This run uses the IHP SG13G2 PDK with a modified .lib file. The gates' delay, capacitance and power values were changed, so the results differ from those of the original IHP SG13G2. The other PDK files (.lef, .gds, wire RC) are unchanged.

--- src/rtl/scr_trigger_gen.sv ---
// scr_trigger_gen: alternating forward/negative SCR trigger pulses, one per mains half-cycle, with forbid/busy/done status
module scr_trigger_gen #(
  parameter int ARM_TIME    = 50000,
  parameter int PULSE_WIDTH = 500,
  parameter int HALF_PERIOD = 500000
) (
  input  logic        i_clk_50m,
  input  logic        i_rst_n,
  input  logic        i_start,
  input  logic        i_stop,
  input  logic [15:0] i_cycles,
  output logic        o_pulse_forward,
  output logic        o_pulse_negative,
  output logic        o_forbid,
  output logic        o_busy,
  output logic        o_done,
  output logic [15:0] o_cycle_cnt
);
  typedef enum logic [1:0] {IDLE, ARM, FWD, NEG} state_t;
  localparam logic [19:0] ARM_LAST = 20'(ARM_TIME - 1);
  localparam logic [19:0] HP_LAST  = 20'(HALF_PERIOD - 1);
  localparam logic [19:0] PW       = 20'(PULSE_WIDTH);
  state_t      state_q;
  logic [19:0] timer_q, timer_d;
  logic [15:0] target_q, cnt_q, cnt_d;
  logic        pfwd_q, pneg_q, forbid_q, busy_q, done_q;
  logic        pulse_d, half_end, run_end;
  // next timer value, saturating pair count and end-of-half/end-of-run decodes
  always_comb begin
    timer_d  = timer_q + 20'd1;
    cnt_d    = (cnt_q == 16'hFFFF) ? cnt_q : cnt_q + 16'd1;
    pulse_d  = timer_d < PW;
    half_end = timer_q == HP_LAST;
    run_end  = (target_q != 16'd0) && (cnt_d == target_q);
  end
  // run sequencer; every output is a register so nothing combinational reaches the SCR drivers
  always_ff @(posedge i_clk_50m or negedge i_rst_n) begin
    if (!i_rst_n) begin
      state_q  <= IDLE;
      timer_q  <= '0;
      target_q <= '0;
      cnt_q    <= '0;
      pfwd_q   <= 1'b0;
      pneg_q   <= 1'b0;
      forbid_q <= 1'b1;
      busy_q   <= 1'b0;
      done_q   <= 1'b0;
    end else begin
      done_q <= 1'b0;
      if (state_q == IDLE) begin
        if (i_start && !i_stop) begin
          state_q  <= ARM;
          target_q <= i_cycles;
          cnt_q    <= '0;
          timer_q  <= '0;
          forbid_q <= 1'b0;
          busy_q   <= 1'b1;
        end
      end else if (i_stop) begin
        state_q  <= IDLE;
        timer_q  <= '0;
        pfwd_q   <= 1'b0;
        pneg_q   <= 1'b0;
        forbid_q <= 1'b1;
        busy_q   <= 1'b0;
      end else begin
        case (state_q)
          ARM: begin
            if (timer_q == ARM_LAST) begin
              state_q <= FWD;
              timer_q <= '0;
              pfwd_q  <= 1'b1;
            end else begin
              timer_q <= timer_d;
            end
          end
          FWD: begin
            if (half_end) begin
              state_q <= NEG;
              timer_q <= '0;
              pfwd_q  <= 1'b0;
              pneg_q  <= 1'b1;
            end else begin
              timer_q <= timer_d;
              pfwd_q  <= pulse_d;
            end
          end
          default: begin
            if (half_end) begin
              cnt_q   <= cnt_d;
              timer_q <= '0;
              pneg_q  <= 1'b0;
              if (run_end) begin
                state_q  <= IDLE;
                done_q   <= 1'b1;
                forbid_q <= 1'b1;
                busy_q   <= 1'b0;
              end else begin
                state_q <= FWD;
                pfwd_q  <= 1'b1;
              end
            end else begin
              timer_q <= timer_d;
              pneg_q  <= pulse_d;
            end
          end
        endcase
      end
    end
  end
  assign o_pulse_forward  = pfwd_q;
  assign o_pulse_negative = pneg_q;
  assign o_forbid         = forbid_q;
  assign o_busy           = busy_q;
  assign o_done           = done_q;
  assign o_cycle_cnt      = cnt_q;
endmodule

--- config.mk ---
export PLATFORM = ihp-sg13g2
export DESIGN_NAME = scr_trigger_gen
export DESIGN_NICKNAME = d
export VERILOG_FILES = /design/src/rtl/scr_trigger_gen.sv
export SDC_FILE = /design/constraint.sdc
export NUM_CORES = 1
export LEC_CHECK = 0
export BUFFER_PORTS_ARGS = -buffer_cell sg13g2_buf_2
export CORE_ASPECT_RATIO = 0.9
export CORE_MARGIN = 18
export CORE_UTILIZATION = 25
export DETAILED_ROUTE_END_ITERATION = 10
export LIB_FILES = /design/modified/sg13g2_stdcell_typ_1p20V_25C.lib
export SLEW_MARGIN = 0
export SYNTH_ARGS = -nofsm -noshare
export SYNTH_HDL_FRONTEND = slang
export SYNTH_SLANG_ARGS = --single-unit
--- constraint.sdc ---
create_clock -name i_clk_50m -period 2.3 [get_ports i_clk_50m]
set_clock_uncertainty 0.1 [all_clocks]
set_input_delay 0.69 -clock i_clk_50m [delete_from_list [all_inputs] [get_ports i_clk_50m]]
set_output_delay 0.69 -clock i_clk_50m [all_outputs]
set_load 0.02 [all_outputs]
--- ihp-sg13g2_excerpts/config.mk ---
# Some lines of ihp-sg13g2/config.mk
# The design's config.mk overrides what is set with ?=.
export DONT_USE_CELLS += \
sg13g2_lgcp_1 \
sg13g2_sighold \
sg13g2_slgcp_1 \
sg13g2_dfrbp_2
export IO_PLACER_V ?= Metal2
export IO_PLACER_H ?= Metal3
export MIN_ROUTING_LAYER    ?= Metal2
export MAX_ROUTING_LAYER    ?= Metal5
--- ihp-sg13g2_excerpts/tech.lef ---
# Some lines of ihp-sg13g2/lef/sg13g2_tech.lef
LAYER Metal1
  TYPE ROUTING ;
  DIRECTION HORIZONTAL ;
  PITCH 0.42 ;
  WIDTH 0.16 ;
END Metal1
LAYER Metal2
  TYPE ROUTING ;
  DIRECTION VERTICAL ;
  PITCH 0.48 ;
  WIDTH 0.20 ;
END Metal2
LAYER Metal3
  TYPE ROUTING ;
  DIRECTION HORIZONTAL ;
  PITCH 0.42 ;
  WIDTH 0.20 ;
END Metal3
LAYER Metal4
  TYPE ROUTING ;
  DIRECTION VERTICAL ;
  PITCH 0.48 ;
  WIDTH 0.20 ;
END Metal4
LAYER Metal5
  TYPE ROUTING ;
  DIRECTION HORIZONTAL ;
  PITCH 0.42 ;
  WIDTH 0.20 ;
END Metal5
# Some lines of ihp-sg13g2/lef/sg13g2_stdcell.lef
SITE CoreSite
  CLASS CORE ;
  SIZE 0.48 BY 3.78 ;
END CoreSite
--- ihp-sg13g2_excerpts/setRC.tcl ---
# Some lines of ihp-sg13g2/setRC.tcl
# Resistance in kohm and capacitance in pF, per um of wire. Final timing uses extracted values instead.
set_layer_rc -layer Metal2 -resistance 2.53519E-03 -capacitance 1.69121E-04
set_layer_rc -layer Metal3 -resistance 1.54329E-03 -capacitance 1.82832E-04
set_layer_rc -layer Metal4 -resistance 6.31424E-04 -capacitance 1.66454E-04
set_layer_rc -layer Metal5 -resistance 6.84051E-04 -capacitance 8.57431E-05
set_wire_rc -signal -resistance 2.07259E-03 -capacitance 1.73072E-04
set_wire_rc -clock -resistance 2.48603E-03 -capacitance 1.44812E-04
--- ihp-sg13g2_excerpts/modified/cells.lib ---
/* Modified .lib (not the original IHP SG13G2 values) */
/* An excerpt, not the whole library; the values are the modified ones that the flow read. Cells:
   for some kinds of gate, the type with the most instances after synthesis of the first run. Some
   cells of the worst setup path after synthesis of the first run are included. Delay tables are
   given for some arcs of that path, cut to the rows and columns near its slews and loads. Where
   several tables fit an arc's edges, the slowest sets its delay; tables that set no delay on this
   path are left out. Further tables are examples, with their first few index points only. Other
   cells, attributes and tables are omitted. */
/* /design/modified/sg13g2_stdcell_typ_1p20V_25C.lib (modified) */
library (sg13g2_stdcell_typ_1p20V_25C) {
  delay_model : table_lookup;
  capacitive_load_unit (1,pf);
  leakage_power_unit : "1pW";
  time_unit : "1ns";
  voltage_unit : "1V";
  input_threshold_pct_fall : 50;
  input_threshold_pct_rise : 50;
  nom_voltage : 1.2;
  output_threshold_pct_fall : 50;
  output_threshold_pct_rise : 50;
  slew_lower_threshold_pct_fall : 20;
  slew_lower_threshold_pct_rise : 20;
  slew_upper_threshold_pct_fall : 80;
  slew_upper_threshold_pct_rise : 80;
  power_lut_template (POWER_7x7ds1) {
    variable_1 : input_transition_time;
    variable_2 : total_output_net_capacitance;
  }
  lu_table_template (TIMING_DELAY_7x7ds1) {
    variable_1 : input_net_transition;
    variable_2 : total_output_net_capacitance;
  }
  power_lut_template (passive_POWER_7x1ds1) {
    variable_1 : input_transition_time;
  }
  cell (sg13g2_a21oi_1) {
    area : 9.072;
    cell_leakage_power : 49.2251;
    pin (Y) {
      direction : "output";
      function : "!((A1*A2)+B1)";
      max_capacitance : 0.3;
      internal_power () {
        related_pin : "B1";
        rise_power (POWER_7x7ds1) {
          index_1 ("0.0186, 0.0966, 0.174");
          index_2 ("0.001, 0.0234, 0.039");
          values ( \
            "0.00222683, 0.00267113, 0.00263014", \
            "0.0021678, 0.00242401, 0.0024717", \
            "0.00232072, 0.002348, 0.00240708" \
          );
        }
      }
    }
    pin (A1) {
      direction : "input";
      capacitance : 0.00295364;
    }
    pin (A2) {
      direction : "input";
      capacitance : 0.0029885;
    }
    pin (B1) {
      direction : "input";
      capacitance : 0.00282072;
    }
  }
  cell (sg13g2_a22oi_1) {
    area : 10.8486;
    pin (Y) {
      direction : "output";
      function : "!((A1*A2)+(B1*B2))";
      max_capacitance : 0.3;
      timing () {
        related_pin : "A1";
        timing_sense : negative_unate;
        timing_type : combinational;
        when : "(A2 * B1)";
        cell_fall (TIMING_DELAY_7x7ds1) {
          index_1 ("0.0186, 0.0966, 0.174");
          index_2 ("0.001, 0.0234, 0.039");
          values ( \
            "0.0453786, 0.142463, 0.207928", \
            "0.0776079, 0.185343, 0.251232", \
            "0.098396, 0.223501, 0.292707" \
          );
        }
      }
    }
    pin (A1) {
      direction : "input";
      capacitance : 0.00304154;
    }
    pin (A2) {
      direction : "input";
      capacitance : 0.00303378;
    }
    pin (B1) {
      direction : "input";
      capacitance : 0.00297711;
    }
    pin (B2) {
      direction : "input";
      capacitance : 0.00295508;
    }
  }
  cell (sg13g2_and2_1) {
    area : 9.072;
    cell_leakage_power : 68.805;
    pin (X) {
      direction : "output";
      function : "(A*B)";
      max_capacitance : 0.3;
      timing () {
        related_pin : "A";
        timing_sense : positive_unate;
        timing_type : combinational;
        cell_rise (TIMING_DELAY_7x7ds1) {
          index_1 ("0.0186, 0.0966, 0.174");
          index_2 ("0.001, 0.0234, 0.039");
          values ( \
            "0.11801, 0.240446, 0.318237", \
            "0.175307, 0.299476, 0.377132", \
            "0.212908, 0.338547, 0.416605" \
          );
        }
      }
    }
    pin (A) {
      direction : "input";
      capacitance : 0.00183064;
    }
    pin (B) {
      direction : "input";
      capacitance : 0.00182601;
    }
  }
  cell (sg13g2_buf_1) {
    area : 7.2576;
    cell_leakage_power : 60.6744;
    pin (X) {
      direction : "output";
      function : "A";
      max_capacitance : 0.3;
    }
    pin (A) {
      direction : "input";
      capacitance : 0.00212759;
    }
  }
  cell (sg13g2_buf_4) {
    area : 14.5152;
    pin (X) {
      direction : "output";
      function : "A";
      max_capacitance : 1.2;
      timing () {
        related_pin : "A";
        timing_sense : positive_unate;
        timing_type : combinational;
        cell_rise (TIMING_DELAY_7x7ds1) {
          index_1 ("0.0966, 0.174");
          index_2 ("0.001, 0.0936");
          values ( \
            "0.181225, 0.30486", \
            "0.228731, 0.356348" \
          );
        }
      }
    }
    pin (A) {
      direction : "input";
      capacitance : 0.00348002;
    }
  }
  cell (sg13g2_dfrbpq_1) {
    area : 48.9888;
    cell_leakage_power : 280.784;
    pin (Q) {
      direction : "output";
      function : "IQ";
      max_capacitance : 0.3;
      timing () {
        related_pin : "CLK";
        timing_sense : non_unate;
        timing_type : rising_edge;
        cell_rise (TIMING_DELAY_7x7ds1) {
          index_1 ("0.0186, 0.0966, 0.174");
          index_2 ("0.001, 0.0234, 0.039");
          values ( \
            "0.157875, 0.223772, 0.267521", \
            "0.195822, 0.262299, 0.306165", \
            "0.221748, 0.288102, 0.331958" \
          );
        }
      }
    }
    pin (CLK) {
      direction : "input";
      capacitance : 0.00210496;
      internal_power () {
        rise_power (passive_POWER_7x1ds1) {
          index_1 ("0.0186, 0.0966");
          values ( \
            "0.00872697, 0.0084218" \
          );
        }
      }
    }
    pin (D) {
      direction : "input";
      capacitance : 0.00107891;
    }
    pin (RESET_B) {
      direction : "input";
      capacitance : 0.00386586;
    }
    ff (IQ,IQN) {
      clear : "RESET_B'";
      clocked_on : "CLK";
      next_state : "D";
    }
  }
  cell (sg13g2_inv_1) {
    area : 5.4432;
    cell_leakage_power : 35.9118;
    pin (Y) {
      direction : "output";
      function : "!(A)";
      max_capacitance : 0.3;
      timing () {
        related_pin : "A";
        timing_sense : negative_unate;
        timing_type : combinational;
        cell_rise (TIMING_DELAY_7x7ds1) {
          index_1 ("0.0186, 0.0966");
          index_2 ("0.001, 0.0234");
          values ( \
            "0.0199478, 0.08235", \
            "0.0386384, 0.123558" \
          );
        }
      }
    }
    pin (A) {
      direction : "input";
      capacitance : 0.00263805;
    }
  }
  cell (sg13g2_mux2_1) {
    area : 18.144;
    cell_leakage_power : 98.5356;
    pin (X) {
      direction : "output";
      function : "(!S*A0)+(S*A1)";
      max_capacitance : 0.3;
      timing () {
        related_pin : "A0";
        timing_sense : positive_unate;
        timing_type : combinational;
        cell_rise (TIMING_DELAY_7x7ds1) {
          index_1 ("0.0186, 0.0966, 0.174");
          index_2 ("0.001, 0.0234");
          values ( \
            "0.101869, 0.192928", \
            "0.147661, 0.239148", \
            "0.178822, 0.271461" \
          );
        }
      }
      internal_power () {
        related_pin : "S";
        rise_power (POWER_7x7ds1) {
          index_1 ("0.0186, 0.0966");
          index_2 ("0.001, 0.0234");
          values ( \
            "0.00735218, 0.00766047", \
            "0.0072782, 0.00757085" \
          );
        }
      }
    }
    pin (A0) {
      direction : "input";
      capacitance : 0.0030308;
    }
    pin (A1) {
      direction : "input";
      capacitance : 0.00314422;
    }
    pin (S) {
      direction : "input";
      capacitance : 0.00550484;
    }
  }
  cell (sg13g2_nand2_1) {
    area : 7.2576;
    cell_leakage_power : 41.4353;
    pin (Y) {
      direction : "output";
      function : "!(A*B)";
      max_capacitance : 0.3;
    }
    pin (A) {
      direction : "input";
      capacitance : 0.0031168;
    }
    pin (B) {
      direction : "input";
      capacitance : 0.00321637;
    }
  }
  cell (sg13g2_nand3b_1) {
    area : 12.7008;
    pin (Y) {
      direction : "output";
      function : "!(!A_N*B*C)";
      max_capacitance : 0.3;
      timing () {
        related_pin : "C";
        timing_sense : negative_unate;
        timing_type : combinational;
        cell_fall (TIMING_DELAY_7x7ds1) {
          index_1 ("0.0966, 0.174, 0.3294");
          index_2 ("0.001, 0.0234");
          values ( \
            "0.129537, 0.344966", \
            "0.154934, 0.384603", \
            "0.190383, 0.45277" \
          );
        }
      }
    }
    pin (A_N) {
      direction : "input";
      capacitance : 0.00240036;
    }
    pin (B) {
      direction : "input";
      capacitance : 0.00321094;
    }
    pin (C) {
      direction : "input";
      capacitance : 0.00322903;
    }
  }
  cell (sg13g2_nor2_1) {
    area : 7.2576;
    cell_leakage_power : 58.8757;
    pin (Y) {
      direction : "output";
      function : "!(A+B)";
      max_capacitance : 0.3;
    }
    pin (A) {
      direction : "input";
      capacitance : 0.00264539;
    }
    pin (B) {
      direction : "input";
      capacitance : 0.00253958;
    }
  }
  cell (sg13g2_nor3_2) {
    area : 16.3296;
    pin (Y) {
      direction : "output";
      function : "!(A+B+C)";
      max_capacitance : 0.6;
      timing () {
        related_pin : "A";
        timing_sense : negative_unate;
        timing_type : combinational;
        cell_rise (TIMING_DELAY_7x7ds1) {
          index_1 ("0.0186, 0.0966, 0.174");
          index_2 ("0.001, 0.0468");
          values ( \
            "0.0809917, 0.318435", \
            "0.110073, 0.35017", \
            "0.127339, 0.375385" \
          );
        }
      }
    }
    pin (A) {
      direction : "input";
      capacitance : 0.00501093;
    }
    pin (B) {
      direction : "input";
      capacitance : 0.00500407;
    }
    pin (C) {
      direction : "input";
      capacitance : 0.00484751;
    }
  }
  cell (sg13g2_o21ai_1) {
    area : 9.072;
    cell_leakage_power : 49.3896;
    pin (Y) {
      direction : "output";
      function : "!((A1+A2)*B1)";
      max_capacitance : 0.3;
      timing () {
        related_pin : "A1";
        timing_sense : negative_unate;
        timing_type : combinational;
        cell_rise (TIMING_DELAY_7x7ds1) {
          index_1 ("0.0186, 0.0966, 0.174");
          index_2 ("0.001, 0.0234");
          values ( \
            "0.108283, 0.362276", \
            "0.154464, 0.414772", \
            "0.184492, 0.459699" \
          );
        }
      }
    }
    pin (A1) {
      direction : "input";
      capacitance : 0.00323669;
    }
    pin (A2) {
      direction : "input";
      capacitance : 0.00320698;
    }
    pin (B1) {
      direction : "input";
      capacitance : 0.00308124;
    }
  }
  cell (sg13g2_or2_1) {
    area : 9.072;
    cell_leakage_power : 47.1069;
    pin (X) {
      direction : "output";
      function : "(A+B)";
      max_capacitance : 0.3;
    }
    pin (A) {
      direction : "input";
      capacitance : 0.00264156;
    }
    pin (B) {
      direction : "input";
      capacitance : 0.00245792;
    }
  }
  cell (sg13g2_or4_2) {
    area : 16.3296;
    pin (X) {
      direction : "output";
      function : "(A+B+C+D)";
      max_capacitance : 0.6;
      timing () {
        related_pin : "C";
        timing_sense : positive_unate;
        timing_type : combinational;
        cell_fall (TIMING_DELAY_7x7ds1) {
          index_1 ("0.0186, 0.0966, 0.174");
          index_2 ("0.001, 0.0468");
          values ( \
            "0.273071, 0.409001", \
            "0.306432, 0.442457", \
            "0.336696, 0.473091" \
          );
        }
      }
    }
    pin (A) {
      direction : "input";
      capacitance : 0.00274767;
    }
    pin (B) {
      direction : "input";
      capacitance : 0.00266979;
    }
    pin (C) {
      direction : "input";
      capacitance : 0.00263595;
    }
    pin (D) {
      direction : "input";
      capacitance : 0.00254452;
    }
  }
  cell (sg13g2_xnor2_1) {
    area : 14.5152;
    pin (Y) {
      direction : "output";
      function : "!(A^B)";
      max_capacitance : 0.3;
      timing () {
        related_pin : "B";
        timing_sense : positive_unate;
        timing_type : combinational;
        when : "A";
        cell_fall (TIMING_DELAY_7x7ds1) {
          index_1 ("0.0186, 0.0966, 0.174");
          index_2 ("0.001, 0.0234");
          values ( \
            "0.103593, 0.234994", \
            "0.1497, 0.284574", \
            "0.179637, 0.316178" \
          );
        }
      }
    }
    pin (A) {
      direction : "input";
      capacitance : 0.00505961;
    }
    pin (B) {
      direction : "input";
      capacitance : 0.00457948;
    }
  }
  cell (sg13g2_xor2_1) {
    area : 14.5152;
    cell_leakage_power : 77.6231;
    pin (X) {
      direction : "output";
      function : "(A^B)";
      max_capacitance : 0.3;
    }
    pin (A) {
      direction : "input";
      capacitance : 0.00517074;
    }
    pin (B) {
      direction : "input";
      capacitance : 0.00462205;
    }
  }
}
The following results are with the modified .lib, not the original.
* Yosys cells after proc, flatten, opt, wreduce, memory -nomap -nowiden
Index checks and enable logic that the tools add are counted.
Word-level totals: bits in registers 59, output and inout bits 21, word-level logic and storage cells 92
Operators by class: add/subtract/negate cells 2, order comparisons 1, equal/unequal tests 16, multiplexer cells 46, bitwise operators 1, reduce and logical (&&, ||, !) cells 17
Operators by type and width (count):
- 20-bit two-way mux | 6
- 16-bit two-way mux | 6
- 1-bit two-way mux | 24
- 20-bit by 1-bit adder with 20-bit output, second input constant | 1
- 20-bit by 16-bit == test with 1-bit output, second input constant | 1
- 20-bit by 19-bit == test with 1-bit output, second input constant | 1
- 20-bit by 9-bit < comparator with 1-bit output, second input constant | 1
- 16-bit by 1-bit adder with 16-bit output, second input constant | 1
- 16-bit == test | 1
- 16-bit == test, second input constant | 1
- 4-bit AND reduction | 4
- 16-bit nonzero test | 1
- 2-bit two-way mux | 7
- 4-bit inequality test, second input constant | 2
- 4-bit nonzero test | 2
- 2-bit by 1-bit inequality test with 1-bit output, second input constant | 3
- 3-bit inequality test, second input constant | 2
- 3-bit nonzero test | 2
- 4-bit by 2-bit inequality test with 1-bit output, second input constant | 1
- 1-bit one-hot mux with 2 select lines | 2
- 2-bit one-hot mux with 2 select lines | 1
- 3-bit by 1-bit inequality test with 1-bit output, second input constant | 1
- 3-bit AND reduction | 1
- 2-bit by 1-bit == test with 1-bit output, second input constant | 1
- 9 further kinds | 10

* Logic depth before layout (Yosys ltp)
Gate-level depths: netlist of the first run.
depth in word-level cells 9, depth in mapped cells 11, mapped depth without buffers 8

* Least setup slack after synthesis of the first run
Ideal clock, no wire load.
kind register -> register, start reg cnt_q[0] (netlist: o_cycle_cnt[0]), end reg pfwd_q (netlist: o_pulse_forward), library setup time 139 ps, arrival time 2393 ps, slack -332 ps, cell stages (with the launch flop) 12, buffers on the path 3, cell sequence dfrbpq_1 > buf_4 > nand3_1 > buf_8 > nor3_2 > buf_8 > a22oi_1 > xnor2_1 > or4_2 > or4_2 > o21ai_1 > nand3b_1
Between the ends: longest elaborated chain between the ends 6, elaborated cells between the ends (all ways) 7, those cells by class add/sub (1); eq/ne (3); mux (1); reduce/logical (2)
Ends and longest elaborated chain:
- start, declared | line 25 | logic [15:0] target_q, cnt_q, cnt_d;
- start signal, assigned | line 90 | cnt_q <= cnt_d;
- 16-bit by 1-bit adder with 16-bit output or 16-bit == test (tied branches) | line 31 | cnt_d = (cnt_q == 16'hFFFF) ? cnt_q : cnt_q + 16'd1;
- 16-bit two-way mux * | line 31
- 16-bit == test * | line 34 | run_end = (target_q != 16'd0) && (cnt_d == target_q);
- 1-bit logical AND * | line 34
- 4-bit by 2-bit inequality test with 1-bit output (no source line) *
- 4-bit AND reduction (no source line) *
- end signal, assigned | line 85 | pfwd_q <= pulse_d;
- end, declared | line 26 | logic pfwd_q, pneg_q, forbid_q, busy_q, done_q;
Every way passes the cells marked *; elsewhere a longest branch is shown, timed or not. A chain may end at the register's enable or synchronous reset.

* Worst setup path in the final report of the first run
start reg cnt_q[6] (netlist: o_cycle_cnt[6]), end reg state_q[1]
Between the ends: longest elaborated chain between the ends 9, elaborated cells between the ends (all ways) 10, those cells by class add/sub (1); eq/ne (2); mux (6); reduce/logical (1)
Ends and longest elaborated chain:
- 16-bit by 1-bit adder with 16-bit output or 16-bit == test (tied branches) | line 31
- 16-bit two-way mux * | line 31
- 16-bit == test * | line 34
- 1-bit logical AND * | line 34
- 2-bit two-way mux * | line 93 | if (run_end) begin
- 2-bit two-way mux * | line 89 | if (half_end) begin
- 2-bit one-hot mux with 2 select lines * | line 67 | case (state_q)
- 2-bit two-way mux * | line 59 | end else if (i_stop) begin
- 2-bit two-way mux * | line 50 | if (state_q == IDLE) begin
- end signal, assigned | line 52 | state_q <= ARM;
- end signal, assigned | line 60 | state_q <= IDLE;
- end signal, assigned | line 70 | state_q <= FWD;
- end, declared | line 23 | state_t state_q;
Every way passes the cells marked *; elsewhere a longest branch is shown, timed or not. The select of a mux whose other input is x is not followed.

* Use of the excerpt's cells after synthesis of the first run
Cells by type:
- dfrbpq_1 | count 59, area of all instances 2890.3 um2
- nand2_1 | count 45, area of all instances 326.6 um2
- a21oi_1 | count 43, area of all instances 390.1 um2
- o21ai_1 | count 41, area of all instances 372.0 um2
- nor2_1 | count 35, area of all instances 254.0 um2
- buf_1 | count 24, area of all instances 174.2 um2
- mux2_1 | count 22, area of all instances 399.2 um2
- inv_1 | count 19, area of all instances 103.4 um2
- and2_1 | count 12, area of all instances 108.9 um2
- xor2_1 | count 9, area of all instances 130.6 um2
- or2_1 | count 9, area of all instances 81.6 um2
- xnor2_1 | count 8, area of all instances 116.1 um2
- a22oi_1 | count 7, area of all instances 75.9 um2
- buf_4 | count 5, area of all instances 72.6 um2
- nand3b_1 | count 5, area of all instances 63.5 um2
- nor3_2 | count 4, area of all instances 65.3 um2
- or4_2 | count 2, area of all instances 32.7 um2
- types not in the excerpt (21) | count 141, area of all instances 1654.7 um2
- all cells | count 490, area of all instances 7311.8 um2

* Cell delays on the worst setup path before layout of the first run
Ideal clock, no wire load.
Launch: kind register -> register, launch clock arrival 0.0000 ns
Arcs:
- dfrbpq_1 | pins CLK->Q, transitions rise->rise, input transition 0.0000 ns, fanout 3, load 0.0255 pF, arc delay 0.2204 ns
- buf_4 | pins A->X, transitions rise->rise, input transition 0.1125 ns, fanout 10, load 0.0295 pF, arc delay 0.2294 ns
- nand3_1 | pins B->Y, transitions rise->fall, input transition 0.0798 ns, fanout 1, load 0.0079 pF, arc delay 0.1786 ns
- buf_8 | pins A->X, transitions fall->fall, input transition 0.1498 ns, fanout 10, load 0.0364 pF, arc delay 0.2096 ns
- nor3_2 | pins A->Y, transitions fall->rise, input transition 0.0546 ns, fanout 1, load 0.0082 pF, arc delay 0.1319 ns
- buf_8 | pins A->X, transitions rise->rise, input transition 0.1583 ns, fanout 8, load 0.0299 pF, arc delay 0.2013 ns
- a22oi_1 | pins A1->Y, transitions rise->fall, input transition 0.0558 ns, fanout 1, load 0.0046 pF, arc delay 0.0770 ns
- xnor2_1 | pins B->Y, transitions fall->fall, input transition 0.0748 ns, fanout 2, load 0.0055 pF, arc delay 0.1636 ns
- or4_2 | pins A->X, transitions fall->fall, input transition 0.0786 ns, fanout 1, load 0.0026 pF, arc delay 0.3296 ns
- or4_2 | pins C->X, transitions fall->fall, input transition 0.0661 ns, fanout 3, load 0.0108 pF, arc delay 0.3224 ns
- o21ai_1 | pins A1->Y, transitions fall->rise, input transition 0.0846 ns, fanout 1, load 0.0034 pF, arc delay 0.1747 ns
- nand3b_1 | pins C->Y, transitions rise->fall, input transition 0.1702 ns, fanout 1, load 0.0011 pF, arc delay 0.1546 ns
End of the path: arrival time 2.3930 ns, required time 2.0613 ns, slack -0.3317 ns

The following results are with the modified .lib, not the original.
==> results of run 1 <==
## cell usage in the layout (no fill, tap or decap), types with 11 or more instances in the layout
cell / n
a21oi_1: 43
a221oi_1: 11
and2_1: 12
buf_1: 138
buf_16: 16
buf_2: 56
buf_8: 15
dfrbpq_1: 54
inv_1: 19
mux2_1: 22
nand2_1: 44
nand3_1: 23
nand4_1: 17
nor2_1: 31
nor3_1: 14
o21ai_1: 41
## cell type report
| cell class | instances | area [um^2] | share of cell area, % |
|---|---|---|---|
| clock buffer | 31 | 851 | 8.97 |
| inverter | 20 | 114 | 1.20 |
| sequential | 59 | 2900 | 30.6 |
| timing repair buffer | 194 | 1740 | 18.3 |
| multi-input combinational | 363 | 3890 | 41.0 |
## layer usage
layer,part of all wire (%),global-route usage [%],up-vias
Metal1,-,-,2126
Metal2,47,12.2,1809
Metal3,49,9.24,94
Metal4,3.9,0,0
Metal5,0,0,-
## critical path, stage by stage, from the launching register on
cell,delay (ns)
dfrbpq_1,0.19
nand4_1,0.24
buf_8,0.23
nor3_2,0.19
buf_1,0.21
nand2_2,0.13
buf_8,0.19
a221oi_1,0.16
nand4_1,0.30
buf_2,0.26
nor3_2,0.14
o21ai_1,0.13
## final timing paths
check                                             startpoint                            to  depth (start not counted)
worst min-delay path            o_pulse_negative$_DFFE_PN0P_  o_pulse_negative$_DFFE_PN0P_                          2
worst max register to register    o_cycle_cnt[6]$_DFFE_PN0P_        state_q[1]$_DFFE_PN0P_                         11
min in group asynchronous                            i_rst_n       target_q[6]$_DFFE_PN0P_                          2
max in group asynchronous                            i_rst_n        timer_q[0]$_DFFE_PN0P_                          3
worst max-delay path              o_cycle_cnt[6]$_DFFE_PN0P_        state_q[1]$_DFFE_PN0P_                         11
worst min register to register  o_pulse_negative$_DFFE_PN0P_  o_pulse_negative$_DFFE_PN0P_                          2
## sequential cells by signal, summed over array words and instances, names as in the netlist
| name | flops |
|---|---|
| o_done | 1 |
| o_forbid | 1 |
| timer_q | 20 |
| state_q | 2 |
| target_q | 16 |
| o_pulse_forward | 1 |
| o_pulse_negative | 1 |
| o_busy | 1 |
| o_cycle_cnt | 16 |
## power by group
part           internal, mW  switching [mW]  total, mW
registers              1.15          0.0494       1.20
clock network          1.11           0.364       1.47
logic                 0.119           0.120      0.240
total                  2.38           0.534       2.91
## repair_timing
action / in CTS / in global routing
resized for setup: 12 / 20
endpoints found under the setup margin: 6 / 10
pin swaps: 12 / 24
gates cloned: 0 / 0
setup buffers: 7 / 14
## cells by family (layout without fill, tap and decap cells)
kind of cell,count (synthesis),count (layout),synth area share (%)
buf+inv,68,245,8.49
mux,24,24,6.01
simple gates,213,213,27.7
compound gates,109,109,14.9
flops,59,59,39.5
xor+xnor,17,17,3.37
==> metrics, run 1 <==
drc violations 0; crit share post-route 113%; Final setup viols 5; final hold violation count 0; Synth top cells by count dfrbpq_1, nand2_1, a21oi_1; share of cells above drive strength 1 18.7%; Ys Warns 1; dpl hpwl 12.9 mm; flop2flop setup slack -0.30 ns; top-count cell post-synth dfrbpq_1; DIE HEIGHT 198 um; initial DRC count 227; Placement Cell Area 8300 um^2; FILL cells between 1500 and 2000; Post-Route Setup TNS -1.33 ns; synth top area cells dfrbpq_1, mux2_1, a21oi_1, o21ai_1, nand2_1; Max Cap Viol 0; Least-Margin Pin Slew 0.379 ns; Metal2 Routed Length 7.69 mm; largest net degree at the start of global routing 17; tapcell count 0; unrepaired setup endpoints after global routing yes; WS Path Type register to register; antenna-violating nets left 0; DR vias 4029; Synth cell types 38; Metal3 routed WL 8.15 mm; # nets final 675; top cell type's share of synthesized area 39.5%; initial core utilization about a quarter; clock period minus worst slack 2.60 ns; worst skew pair latency 0.49 ns; Mapped Nets 510; via/cell ratio 6.04; failing checks max-fanout violations, negative setup slack; final wirelength 16.5 mm; crit path DAT 2.87 ns; max_slew headroom 84.9%; dpl ws -0.299 ns; Top FF cell, synth dfrbpq_1; CP startpoint kind register; sequential area share after synthesis between 30% and 40%; DIE WIDTH ~220 um; Pleak 747 nW; layout overhead on the synthesized area 29.8%; Num CTS Buffers 17; vias in the first global route 4121; CTS max path bufs 2; post-placement cell count 617; CTS H-tree lvls 4; site row count 42; num ports 41; initial antenna violation count 0; Overflow after GRT 0; Mapped Area 7310 um^2; Crit path required time 2.56 ns; Achievable Freq around 380 MHz; Post-Layout Cell Count 667; HP Class register to register; Max Slew Vio Count 0; Pwr Total 2.91 mW; hold_buf cts 0; ant diodes 0; synthesized flop and latch total 59; die area 42900 um^2; Metal4 wire len about 640 um; Global Route Usage Sum under 10%; CP Max Fanout 6; first-pass GRT wire length 26.1 mm; VDD IR-drop max 4110 uV; crit path capture type register; fin area 9490 um^2; clk sinks 59; IO buf count 40; status finished, violations left; max-fanout violation count 1; core area 28600 um^2; PwrDens just over 300 nW/um^2; final core occ 33.2%; CTS root buffer buf_8; cell taking the most area after synthesis dfrbpq_1; CTS tree done; Clock transition at path regs 0.05 ns; WHS 0.211 ns; syn avg cell area ~15 um^2; detailed-route wire length per cell 24.7 um; iteration count of the initial detailed-routing pass 4; GP Congestion ~0.48; Worst Setup Slack, final -0.303 ns; Post-Synthesis Cells 490
Power figures use the tool's default switching activity.
==> inputs of run 2 (changes only) <==
--- a/config.mk
+++ b/config.mk
@@ -5,6 +5,7 @@
 export SDC_FILE = /design/constraint.sdc
 export NUM_CORES = 1
 export LEC_CHECK = 0
+export ABC_AREA = 1
 export BUFFER_PORTS_ARGS = -buffer_cell sg13g2_buf_2
 export CORE_ASPECT_RATIO = 0.9
 export CORE_MARGIN = 18
The following results are with the modified .lib, not the original.
==> run 2 against run 1 <==
Compared with the run above:
- the flow still finishes with violations (max-fanout violations, negative setup slack)
- synthesized cell count decreased by 0.41%
- worst setup slack got worse by 0.34 ns
- utilization increased by 1.7 points
- fmax decreased by 12%
- wire length decreased by 9.0%
- register-to-register slack got worse by 0.34 ns
- cell count increased by 2.7%
- sequential share of layout area increased by 1.6 points
- critical path depth increased by 10
- die area decreased by 8.0%
- critical path type unchanged
- highest routed layer unchanged
==> metrics, run 2 <==
dpl ws -0.628 ns; clk sinks between 50 and 60; crit path DAT between 3 and 4 ns; Reg2Reg Depth 21; r2r startpoint o_cycle_cnt[0]$_DFFE_PN0P_; num ports between 40 and 50; Crit path required time 2.59 ns; CTS H-tree lvls 4; IO buf count 40; DR vias 3708; failing checks max-fanout violations, negative setup slack; via/cell ratio 5.41; site row count 40; WS Path Type register to register; Final setup viols 20; core area 25800 um^2; commonest non-fill, non-tap cells in the layout buf_1, inv_1, nor2_1; PwrDens 400 nW/um^2; largest register by flop count timer_q; post-placement cell count 633; CTS max path bufs 2; Post-Layout Cell Count a little under 700; FILL cells approximately 1700; crit path capture type register; layout overhead on the synthesized area 36.5%; detailed-route wire length per cell between 20 and 25 um; VDD IR-drop max 8460 uV; Synth cell types 29; FF/Latch Area 2900 um^2; sequential area share after synthesis 43.7%; max-fanout violation count 1; DIE WIDTH 207 um; initial antenna violation count 0; Placement Cell Area 7850 um^2; Achievable Freq about 340 MHz; critical path startpoint o_cycle_cnt[0]$_DFFE_PN0P_; Pwr Total 3.61 mW; antenna-violating nets left 0; max FFs per register 20; unrepaired setup endpoints after global routing yes; Pleak approximately 660 nW; CP Max Fanout 7; top cell type's share of synthesized area 43.7%; Hold Path End o_pulse_forward$_DFFE_PN0P_; first-pass GRT wire length 23.8 mm; final hold violation count 0; max_slew headroom between 80% and 90%; Mapped Nets 508; synth top area cells dfrbpq_1, nor2_1, inv_1, a22oi_1, a21oi_1; clock period minus worst slack 2.94 ns; HP Start o_pulse_forward$_DFFE_PN0P_; WHS between 0.2 and 0.25 ns; tapcell count 0; share of cells above drive strength 1 22.8%; Ys Warns 1; drc violations 0; Mapped Area 6610 um^2; area of the multi-input gates 3140 um^2; Worst Setup Slack, final -0.642 ns; status finished, violations left; die area 39500 um^2; Hold Path Depth 2; GP Congestion between 0.4 and 0.5; Least-Margin Pin Slew 0.424 ns; dpl hpwl ~12 mm; ant diodes 0; synthesized flop and latch total 59; top-count cell post-synth inv_1; worst skew pair latency about 0.5 ns; Top FF cell, synth dfrbpq_1; crit share post-route 128%; final wirelength approximately 15 mm; fin area 9020 um^2; CTS tree done; vias in the first global route 3792; Reg-to-Reg End o_busy$_DFFE_PN0P_; Synth top cells by count inv_1, nor2_1, dfrbpq_1; Max Cap Viol 0; most common cell after layout, fill and taps aside buf_1; largest net degree at the start of global routing 17; Clock transition at path regs about 0.050 ns; syn avg cell area roughly 14 um^2; Max Slew Vio Count 0; Global Route Usage Sum 5.31%; HP Class register to register; flop2flop setup slack -0.64 ns; iteration count of the initial detailed-routing pass 4; initial DRC count 217; Overflow after GRT 0; DIE HEIGHT between 150 and 200 um; cell taking the most area after synthesis dfrbpq_1; Post-Synthesis Cells 488; CP startpoint kind register; initial core utilization roughly 26%; CTS root buffer buf_8; Num CTS Buffers 17; # nets final 692
-- run 2: cell count changes in the layout (fill, tap and decap cells not counted), sizes merged, moves of 12 or more --
cell | previous run | this run
inv | 20 | 109
and2 | 12 | 0
a22oi | 7 | 32
nand3 | 23 | 7
o21ai | 41 | 4
nand4 | 17 | 5
buf | 225 | 211
nor2 | 36 | 104
mux2 | 24 | 8
nor2b | 10 | 22
nand2 | 48 | 23
-- run 2: worst max-delay path by stage --
stage                               endpoint  cells after the start
final                     o_busy$_DFFE_PN0P_                     21
after global routing      o_busy$_DFFE_PN0P_                     21
after CTS                 o_busy$_DFFE_PN0P_                     21
after detailed placement  o_busy$_DFFE_PN0P_                     20
after global placement    o_busy$_DFFE_PN0P_                     19
after floorplan           o_busy$_DFFE_PN0P_                     20
-- run 2: cell type report --
class | count | share of cell area (%)
flip-flops and latches | 59 | 32.1
inverters | 109 | 6.78
clock buffers | 32 | 9.52
multi-input cells | 306 | 34.8
repair buffers | 179 | 16.8
-- run 2: worst max-delay path, cell delays in order (launching register included) --
cell and delay (ns):
dfrbpq_2 0.20, nand2_2 0.09, nor4_2 0.19, nand3_1 0.27, nor4_2 0.25, nand3_1 0.26, nor4_2 0.22, buf_8 0.24
buf_8 0.14, a21oi_2 0.07, nor2_2 0.06, nor2_1 0.05, inv_1 0.04, nand2_2 0.07, nor2_2 0.07, nand2_2 0.09
nor2_2 0.11, a21oi_2 0.08, nor2b_2 0.10, nor2b_2 0.06, nor2b_2 0.05, inv_1 0.03
-- run 2: through the flow --
step | TNS [ns] | utilization [%]
6_report | -4.36 | 34.9
5_1_grt | -10.32 | 34.9
4_1_cts | -4.12 | 34.5
3_5_place_dp | -3.84 | 30.4
3_3_place_gp | -2.54 | 30.4
2_1_floorplan | -2.86 | -
-- run 2: what timing repair did --
action	CTS	global route
resized for setup	22	17
hold buffers	0	0
setup buffers	16	8
endpoints found under the setup margin	18	28
pin swaps	19	11
gates cloned	0	0
-- run 2: per-layer routing --
| metal | wire (um) | vias to the layer above | GRT usage (%) |
|---|---|---|---|
| Metal3 | 6760 | 93 | 8.76 |
| Metal4 | 540 | 0 | 0.145 |
| Metal5 | 0 | - | 0 |
| Metal2 | 7700 | 1628 | 12.7 |
| Metal1 | - | 1987 | - |
-- run 2: report_power, final --
| group | switching (mW) | internal (mW) | total [mW] |
|---|---|---|---|
| Combinational | 0.392 | 0.336 | 0.728 |
| Clock | 0.374 | 1.11 | 1.49 |
| Sequential | 0.0903 | 1.31 | 1.40 |
-- run 2: kinds of logic after synthesis --
logic type | synth area share [%]
compound gates | 11.6
xor+xnor | 3.73
mux | 2.20
buf+inv | 10.9
flops | 43.7
simple gates | 27.8
==> inputs of run 3 (changes only) <==
--- a/config.mk
+++ b/config.mk
@@ -9,9 +9,10 @@
 export BUFFER_PORTS_ARGS = -buffer_cell sg13g2_buf_2
 export CORE_ASPECT_RATIO = 0.9
 export CORE_MARGIN = 18
-export CORE_UTILIZATION = 25
+export CORE_UTILIZATION = 54
 export DETAILED_ROUTE_END_ITERATION = 10
 export LIB_FILES = /design/modified/sg13g2_stdcell_typ_1p20V_25C.lib
+export PLACE_DENSITY = 0.79
 export SLEW_MARGIN = 0
 export SYNTH_ARGS = -nofsm -noshare
 export SYNTH_HDL_FRONTEND = slang
The following results are with the modified .lib, not the original.
==> run 3 against run 2 <==
Compared with the run above:
- the flow still finishes with violations (max-fanout violations, negative setup slack)
- total power decreased by 16%
- global-route usage up 4.5 points
- worst setup slack lost 0.15 ns
- sequential power is essentially flat
- register-to-register slack lost 0.15 ns
- via count up 8.1%
- sequential share of layout area is 1.2 points higher
- sequential cell count stayed put
- hold slack improved by 0.0084 ns
- die area down 45%
- cell count increased by 0.15%
- highest routed layer is now Metal5
==> metrics, run 3 (synthesis results as in run 2) <==
Clock transition at path regs 0.06 ns; post-placement cell count 634; Achievable Freq 323 MHz; cell mode on critical path nor4_2; Metal3 routed WL 6.52 mm; largest net degree at the start of global routing 17; DR vias 4009; CTS tree done; max_slew headroom between 80% and 90%; Least-Margin Pin Slew approximately 0.47 ns; cell count along the critical path 15; first-pass GRT wire length 24.4 mm; VDD IR-drop max 5950 uV; Final setup viols 24; critical-path cell list nand2_2, nor4_2, nand3_1, nor4_2, nand2_2, nor3_2, nand2_2, nor3_2, buf_1, nor3_1, nor2_1, nand2_1, nor4_2, nand3_1, nor4_2; core area 11900 um^2; layout overhead on the synthesized area 31.5%; failing checks max-fanout violations, negative setup slack; Post-Layout Cell Count 686; Metal4 wire len ~1000 um; worst skew pair latency 0.56 ns; Post-Route Setup TNS -6.70 ns; CP top delay family simple AND/OR/NAND/NOR gates; critical path buffer and inverter count 1; vias in the first global route a little under 4000; via/cell ratio 5.84; Pleak 153 nW; iteration count of the initial detailed-routing pass 6; ant diodes 0; max-fanout violation count 1; Pwr Total 3.02 mW; hold_buf cts 0; CTS H-tree lvls 4; antenna-violating nets left 0; Max Cap Viol 0; PwrDens 347 nW/um^2; CP startpoint kind register; CTS max path bufs 2; CP peak stage delay 0.27 ns; CTS root buffer buf_4; crit path DAT between 3 and 4 ns; dpl hpwl 11.1 mm; HP Class register to register; max FFs per register 20; final hold violation count 0; Num CTS Buffers 17; Global Route Usage Sum under 10%; drc violations 0; CP Max Fanout 4; largest register by flop count timer_q; num ports approximately 40; IO buf count 40; tapcell count 0; initial core utilization a little under three fifths; crit path capture type register; Crit path required time 2.60 ns; clock period minus worst slack between 3 and 4 ns; die area 21500 um^2; Worst Setup Slack, final -0.795 ns; Metal2 Routed Length 7.99 mm; Max Slew Vio Count 0; Hold Path Depth 2; dpl ws -0.633 ns; DIE WIDTH between 150 and 200 um; initial DRC count 354; top layer in use Metal5; Overflow after GRT 0; initial antenna violation count 0; final wirelength 15.6 mm; crit share post-route 135%; site row count 27; FILL cells about 520; final core occ 73.3%; detailed-route wire length per cell 22.7 um; clk sinks just under 60; status finished, violations left; # nets final between 600 and 700; unrepaired setup endpoints after global routing yes; most common cell after layout, fill and taps aside buf_1; DIE HEIGHT about 140 um; WS Path Type register to register; commonest non-fill, non-tap cells in the layout buf_1, inv_1, nor2_1; GP Congestion between 0.4 and 0.5; share of cells above drive strength 1 21.4%; Reg2Reg Depth 15; Slowest cell on crit path nor4_2
==> run 3: cell types whose count changed in the layout (fill, tap and decap cells not counted), sizes merged <==
cell	previous run	this run
buf	211	212
==> run 3: path summary, 6_finish.rpt <==
path | start | to | slack, ns
max | o_cycle_cnt[0]$_DFFE_PN0P_ | o_done$_DFF_PN0_ | -0.79
min | target_q[2]$_DFFE_PN0P_ | target_q[2]$_DFFE_PN0P_ | 0.22
max reg2reg | o_cycle_cnt[0]$_DFFE_PN0P_ | o_done$_DFF_PN0_ | -0.79
min reg2reg | target_q[2]$_DFFE_PN0P_ | target_q[2]$_DFFE_PN0P_ | 0.22
max in group asynchronous | i_rst_n | o_cycle_cnt[3]$_DFFE_PN0P_ | 1.16
min in group asynchronous | i_rst_n | o_cycle_cnt[8]$_DFFE_PN0P_ | 0.39
==> run 3: worst register-to-register path: stages (launching register included) <==
cell      delay [ns]
dfrbpq_2        0.20
nand2_2         0.09
nor4_2          0.16
nand3_1         0.25
nor4_2          0.27
nand2_2         0.16
nor3_2          0.20
nand2_2         0.14
nor3_2          0.22
buf_1           0.21
nor3_1          0.07
nor2_1          0.15
nand2_1         0.15
nor4_2          0.14
nand3_1         0.22
nor4_2          0.22
==> run 3: layout make-up <==
type	instances	area (um^2)	share of cell area, %
multi-input combinational	306	3160	36.4
sequential	59	2900	33.3
timing repair buffer	180	1520	17.4
inverter	109	617	7.10
clock buffer	32	501	5.76
==> run 3: metrics by stage <==
stage               hold WS (ns)  cell area [um^2]
floorplan                  0.176              6640
CTS                        0.217              8550
global route               0.215              8690
detailed placement         0.202              7810
global placement           0.195              7810
finish                     0.219              8690
==> run 3: layer usage <==
layer / GRT usage (%) / vias up
Metal5: 0 / -
Metal4: 0.763 / 4
Metal3: 14.3 / 190
Metal2: 26.1 / 1832
Metal1: - / 1983
==> run 3: repair_timing <==
item / CTS / global route
setup buffers: 19 / 6
gates resized for setup: 17 / 24
setup endpoints to repair: 20 / 26
pin swaps: 3 / 3
==> run 3: power breakdown <==
part	switching (mW)	internal [mW]
Clock	0.288	0.596
Sequential	0.0977	1.30
Combinational	0.418	0.314
Total	0.804	2.21
